## config.mk

```make
export PLATFORM = asap7
export DESIGN_NAME = done_result_logger
export DESIGN_NICKNAME = d
export VERILOG_FILES = /design/src/rtl/done_result_logger.sv
export SDC_FILE = /design/constraint.sdc
export NUM_CORES = 1
export LEC_CHECK = 0
export ABC_AREA = 0
export ABC_CLOCK_PERIOD_IN_PS = 430
export BUFFER_PORTS_ARGS = -buffer_cell BUFx4_ASAP7_75t_R
export CORE_MARGIN = 1.5
export CORE_UTILIZATION = 60
export CORNER = TC
export CTS_CLUSTER_SIZE = 10
export DETAILED_ROUTE_END_ITERATION = 6
export GPL_TIMING_DRIVEN = 0
export PLACE_DENSITY = 0.76
export SLEW_MARGIN = 20
export SYNTH_ARGS = -nofsm -noshare
export SYNTH_HDL_FRONTEND = slang
export SYNTH_SLANG_ARGS = --single-unit
```

## constraint.sdc

```tcl
# times in ps, capacitances in fF
create_clock -name clk -period 430 [get_ports clk]
set_input_delay 21.5 -clock clk [delete_from_list [all_inputs] [get_ports clk]]
set_output_delay 21.5 -clock clk [all_outputs]
set_load 5 [all_outputs]
```

## src/rtl/done_result_logger.sv

```systemverilog
// Circular log of {IR, BUS} captured on each rising edge of the processor Done line.
// Build option: define LOGGER_OVERWRITE_EN to keep the newest entries when full instead of dropping.
module done_result_logger #(
  parameter int DATA_W = 9,
  parameter int ADDR_W = 5
) (
  input  logic                  clk,
  input  logic                  rst,
  input  logic                  done,
  input  logic [DATA_W-1:0]     ir_in,
  input  logic [DATA_W-1:0]     bus_in,
  input  logic                  clear,
  input  logic                  rd_en,
  output logic [2*DATA_W-1:0]   rd_data,
  output logic                  rd_valid,
  output logic                  empty,
  output logic                  full,
  output logic [ADDR_W:0]       count,
  output logic                  overflow
);

  localparam int DEPTH = 1 << ADDR_W;
  localparam logic [ADDR_W:0] FULL_COUNT = (ADDR_W+1)'(DEPTH);

  logic [2*DATA_W-1:0] r_mem [DEPTH];
  logic [ADDR_W-1:0]   r_wr_ptr;
  logic [ADDR_W-1:0]   r_rd_ptr;
  logic [ADDR_W:0]     r_count;
  logic                r_done_q;
  logic [2*DATA_W-1:0] r_rd_data;
  logic                r_rd_valid;
  logic                r_overflow;

  logic w_cap;
  logic w_empty;
  logic w_full;
  logic w_rd;
  logic w_wr;
  logic w_lost;
  logic w_ovr_adv;
  logic w_mem_we;

  always_comb begin
    w_cap   = done & ~r_done_q;
    w_empty = (r_count == '0);
    w_full  = (r_count == FULL_COUNT);
    w_rd    = rd_en & ~w_empty;
    // A capture into a full buffer with no concurrent pop has nowhere to go.
    w_lost  = w_cap & w_full & ~w_rd;
`ifdef LOGGER_OVERWRITE_EN
    w_wr      = w_cap;
    w_ovr_adv = w_lost;
`else
    w_wr      = w_cap & (~w_full | w_rd);
    w_ovr_adv = 1'b0;
`endif
    w_mem_we = w_wr & ~rst & ~clear;
  end

  always_ff @(posedge clk) begin
    if (w_mem_we) begin
      r_mem[r_wr_ptr] <= {ir_in, bus_in};
    end
  end

  always_ff @(posedge clk) begin
    if (rst) begin
      r_rd_data <= '0;
    end else if (w_rd && !clear) begin
      r_rd_data <= r_mem[r_rd_ptr];
    end
  end

  always_ff @(posedge clk) begin
    if (rst || clear) begin
      r_wr_ptr   <= '0;
      r_rd_ptr   <= '0;
      r_count    <= '0;
      r_done_q   <= 1'b0;
      r_rd_valid <= 1'b0;
      r_overflow <= 1'b0;
    end else begin
      r_done_q   <= done;
      r_rd_valid <= w_rd;
      if (w_wr) begin
        r_wr_ptr <= r_wr_ptr + ADDR_W'(1);
      end
      // In overwrite mode the oldest entry is discarded by advancing the read side too.
      if (w_rd || w_ovr_adv) begin
        r_rd_ptr <= r_rd_ptr + ADDR_W'(1);
      end
      if (w_wr && !w_rd && !w_ovr_adv) begin
        r_count <= r_count + (ADDR_W+1)'(1);
      end else if (w_rd && !w_wr) begin
        r_count <= r_count - (ADDR_W+1)'(1);
      end
      if (w_lost) begin
        r_overflow <= 1'b1;
      end
    end
  end

  assign rd_data  = r_rd_data;
  assign rd_valid = r_rd_valid;
  assign empty    = w_empty;
  assign full     = w_full;
  assign count    = r_count;
  assign overflow = r_overflow;

endmodule

```

* Yosys cells after proc, flatten, opt, wreduce, memory -nomap -nowiden *
Memories as Yosys holds them, arrays and structs flattened. A register that Yosys moved wholly into a read port is not among the register bits.
Index checks and enable logic that the tools add are counted.

word-level totals
  output and inout port bits = 28
  logic and storage cells = 39
  bits of input ports = 23
  memory bits (writable) = 576
  flip-flop bits (word level) = 19
  memories kept = 1

memories
  name   depth  width  read ports  clocked after Yosys merged registers in  write ports  RTL line  source
  r_mem  32     18     1           1                                        1            25        logic [2*DATA_W-1:0] r_mem [DEPTH];

cells by class
  reduce and logical (&&, ||, !) cells = 9
  mux-type cells = 4
  bitwise operators = 14
  add/sub/neg operators = 4
  eq/ne operators = 1

operator list
  kind                                                                 number
  6-bit 2-to-1 mux                                                     2
  5-bit by 1-bit adder with 5-bit output (second input constant)       2
  1-bit bitwise AND                                                    7
  6-bit by 1-bit adder with 6-bit output (second input constant)       1
  6-bit equality test (second input constant)                          1
  6-bit zero test                                                      1
  1-bit inverter                                                       6
  6-bit by 1-bit subtractor with 6-bit output (second input constant)  1
  1-bit logical AND                                                    3
  1-bit zero test                                                      3
  1-bit 2-to-1 mux                                                     2
  2-bit nonzero test                                                   1
  1-bit logical OR                                                     1
  1-bit OR                                                             1

* Logic depth before layout (Yosys ltp) *
  depth after elaboration = 9
  depth in mapped cells = 10
  gate-level depth less buffers = 8

* Worst setup path after synthesis *
No wires, ideal clock.

  kind = register -> register
  from = register r_count[1], in the netlist count[1]
  to = register r_count[4], in the netlist count[4]
  buffers on the path = 1
  clock period less this slack = 362.8 ps
  arrival time = 341.5 ps
  stages on the path, launching flop included = 10
  required time = 408.7 ps
  library setup time = 21.3 ps
  slack = 67.2 ps
  cell sequence = DFFHQNx1 AND5x2 BUFx6f AOI21x1 AND2x2 FAx1 INVx1 OR5x2 AND2x2 AOI221x1

between the ends
  longest elaborated chain between the ends = 8
  elaborated cells on any way between the ends = 16
  those cells by class = 2 x add/sub; 1 x eq/ne; 2 x mux; 5 x bitwise; 6 x reduce/logical

ends and longest elaborated chain
  element                              RTL line  source
  start: declaration                   28        logic [ADDR_W:0] r_count;
  start signal: assignment             93        r_count <= r_count + (ADDR_W+1)'(1);
  start signal: assignment             95        r_count <= r_count - (ADDR_W+1)'(1);
  6-bit zero test                      45        w_empty = (r_count == '0);
  1-bit inverter                       47        w_rd = rd_en & ~w_empty;
  1-bit bitwise AND                    47
  1-bit OR                             54        w_wr = w_cap & (~w_full | w_rd);
  1-bit bitwise AND                    54
  1-bit zero test                      94        end else if (w_rd && !w_wr) begin
  1-bit logical AND                    94
  2-bit nonzero test (no source line)  n/a

Several ways; a longest one is shown, not always the timed one. The select of a mux whose other input is x is not followed.
A chain may end at the register's enable or synchronous reset.

==> key figures <==
Clocking
  – # clock sinks: 613
  – Clock buffer depth: 3
  – Post-CTS resize count: 0
  – CTS tree: done
  – Root Driver: BUFx8
  – Num CTS Buffers: 71
  – Worst skew pair latency: 99 ps
  – CTS clock-pin slew for the worst setup and hold paths: 11 ps
  – Post-CTS setup buffer count: 0
  – H-tree level count: 3

Logic synthesis
  – Post-synthesis sequential area ratio: 0.434
  – Post-synth net total: 3,193
  – Register bit total from synthesis: 613
  – Post-synthesis cell area: 412 µm²
  – Mapped Cells: 3,169
  – Syn avg cell area: 0.130 µm²
  – Library cells used by synthesis: 34
  – Synth warn: 1

Cells and area
  – Area delta synth->final: 9.42%
  – Layout cell share with drive strength beyond 1: 0.304
  – Commonest non-fill, non-tap cell in the layout: DFFHQNx1
  – Layout Cells excl Fill: 3,585
  – Most frequent cells in the layout: DFFHQNx1, AO21x1, NOR2x1
  – ANT cells: 0
  – Total Nets Final: 3,362

Critical path
  – Cell family contributing the most delay on the critical path: compound AO/OA/AOI/OAI gates
  – Worst path arrival time: 483 ps
  – Crit-path cells: BUFx2 -> NOR2x1 -> BUFx2 -> AOI221x1 -> AO221x1 -> AO32x1
  – Critical path capture point type: register
  – Startpoint class of the critical path: register
  – Crit-path most repeated cell: BUFx2
  – Crit path max fanout: 10
  – Bufs and invs on worst path: 2
  – Critical path's largest stage delay: 76 ps
  – CP required: 519 ps
  – Crit Path Class: register to register
  – Slowest cell on crit path: DFFHQNx1

Status
  – Outcome: completed

Min path
  – HP Class: input port to register

Floorplan
  – Die height: 29.2 µm
  – Starting density of the core: 0.608
  – Die Wd: 29.2 µm
  – Io pins: 51
  – Row count: 96
  – Die Area: 853 µm²
  – Core footprint: 677 µm²

Timing
  – Period Utilization, post-route: 0.916
  – Clock Skew: 9.29 ps
  – Max Slew Vio Count: 0
  – Period minus WS final: 394 ps
  – Fmax: 2.54 GHz
  – Final Setup Violations: 0
  – Setup TNS after final layout: 0 ps
  – Relative slew slack: 0.640
  – Slew of the pin with the lowest slew margin: 115 ps
  – RSZ-0062 raised after global routing: false
  – Fin. Hold Viols: 0

Drt
  – Wl on M2: 3830 µm
  – Drt first-iter violations: 683
  – M3 routed wirelength: 5770 µm
  – Antenna Nets Post-Route: 0
  – Via/cell ratio: 8.68
  – Routed WL per cell: 3.50 µm
  – Via count: 31,100
  – Top Layer Used: M6
  – WL final: 12,500 µm
  – DRC: 0
  – Drt pass-1 iters: 4
  – M4 WL: 2400 µm

Pwr
  – Pwr Total: 3.95 mW
  – Leakage: 471 nW
  – Cell Pwr Density: 8780 mW/mm²
  – Peak supply drop: 4470 µV

Global routing
  – Global-route wire length before repair: 17,400 µm
  – All-Layer GR Usage: 0.170
  – Pin count of the biggest net entering global routing: 11
  – Vias in the first global route: 26,700
  – Total grt overflow: 0

Placed design
  – Post-DP HPWL: 8930 µm
  – Gpl congestion: 0.689
  – Dpl cells: 3,460
  – Port Buffer Count: 50

Job
  – Max-Cap Viols: 0
==> layout make-up <==
type	instances	area, µm²
Buffer	305	23.8
Clock buffer	75	22.7
Clock inverter	4	0.554
Fill cell	3486	227
Inverter	184	8.05
Multi-Input combinational cell	2067	201
Sequential cell	613	179
Tap cell	241	7.03
Timing Repair Buffer	96	8.46
==> per-stage QoR <==
stage | hold WS, ps | setup WS (ps) | area [µm²] | util
after floorplan | 28.5 | 67.2 | 412 | -
after global placement | 51.4 | 45.2 | 424 | 0.626
after detailed placement | 51.9 | 37.9 | 424 | 0.626
after CTS | 3.71 | 42.9 | 451 | 0.665
after global routing | 4.67 | 29.8 | 451 | 0.665
final | 7.80 | 36.2 | 451 | 0.665
==> cells in the mapped netlist <==
| cell type | count | area [µm²] |
|---|---|---|
| OAI22x1 | 1 | 0.146 |
| OR2x2 | 2 | 0.175 |
| OA211x2 | 146 | 17.0 |
| AND3x1 | 22 | 1.92 |
| AOI211x1 | 3 | 0.525 |
| AO32x1 | 18 | 2.10 |
| OR3x1 | 91 | 7.96 |
| OR4x2 | 1 | 0.117 |
| NAND2x1 | 324 | 28.3 |
| AOI221x1 | 73 | 14.9 |
| AND2x2 | 204 | 17.8 |
| BUFx6f | 9 | 1.31 |
| INVx1 | 184 | 8.05 |
| OR5x2 | 1 | 0.131 |
| OA21x2 | 168 | 17.1 |
| XNOR2x2 | 6 | 0.962 |
| AO211x2 | 1 | 0.233 |
| AO21x1 | 553 | 48.4 |
| OAI21x1 | 14 | 1.63 |
| AO21x2 | 2 | 0.204 |
| OR4x1 | 7 | 0.714 |
| AND5x1 | 3 | 0.350 |
| AO221x1 | 36 | 5.25 |
| NOR2x1 | 366 | 32.0 |
| BUFx3 | 58 | 5.07 |
| BUFx2 | 237 | 17.3 |
| AND4x1 | 15 | 1.53 |
| AOI21x1 | 5 | 0.583 |
| AND5x2 | 2 | 0.583 |
| DFFHQNx1 | 613 | 179 |
| AND4x2 | 1 | 0.117 |
| BUFx4f | 1 | 0.117 |
| NAND2x2 | 1 | 0.146 |
| FAx1 | 1 | 0.204 |
==> kinds of logic (layout without fill, tap and decap cells) <==
group                      after synthesis  count (layout)  share of synthesized area
and+or+nand+nor                       1040            1040                      0.223
AOI/OAI and AO/OA                     1020            1020                      0.263
adders and majority gates                1               1                   0.000496
buffers and inverters                  489             664                     0.0773
xor gates and xnor gates                 6               6                    0.00234
DFF                                    613             613                      0.434
==> where the power goes <==
part / switching [mW] / internal [mW] / total [mW] / leakage [nW]
Clock: 0.699 / 1.12 / 1.82 / 36.7
Sequential: 0.0257 / 1.76 / 1.79 / 131
Combinational: 0.202 / 0.142 / 0.345 / 304
Total: 0.928 / 3.03 / 3.95 / 471
==> routing by layer <==
metal | global-route usage | vias up
M1 | - | 11000
M2 | 0.369 | 16800
M3 | 0.333 | 2902
M4 | 0.0890 | 403
M5 | 0.0456 | 26
M6 | 0 | 0
M7 | 0 | -
==> registers in the layout, indices dropped and copies added, names as in the netlist <==
signal	flops
count	6
r_done_q	1
r_wr_ptr	5
overflow	1
rd_data	18
r_rd_ptr	5
r_mem	576
rd_valid	1
==> path summary, 6_finish.rpt <==
path | from | end | slack (ps) | depth (start not counted)
worst max-delay path | r_rd_ptr[1]$_SDFFE_PP0P_ | rd_data[12]$_SDFFE_PP0P_ | 36 | 6
worst min-delay path | ir_in[2] | r_mem[5][11]$_DFFE_PP_ | 8 | 5
worst max register to register | r_rd_ptr[1]$_SDFFE_PP0P_ | rd_data[12]$_SDFFE_PP0P_ | 36 | 6
worst min register to register | r_mem[17][9]$_DFFE_PP_ | r_mem[17][9]$_DFFE_PP_ | 51 | 1
==> worst min-delay path, stage by stage <==
cell    delay (ps)
BUFx2           15
BUFx4           26
BUFx2           20
AND2x2          19
AO21x1          17
==> timing repair <==
item | 4_1_cts | 5_1_grt
hold endpoints to repair | 144 | 0
setup endpoints to repair | 0 | 0
hold buffers | 46 | 0
(Power assumes the default switching activity.)
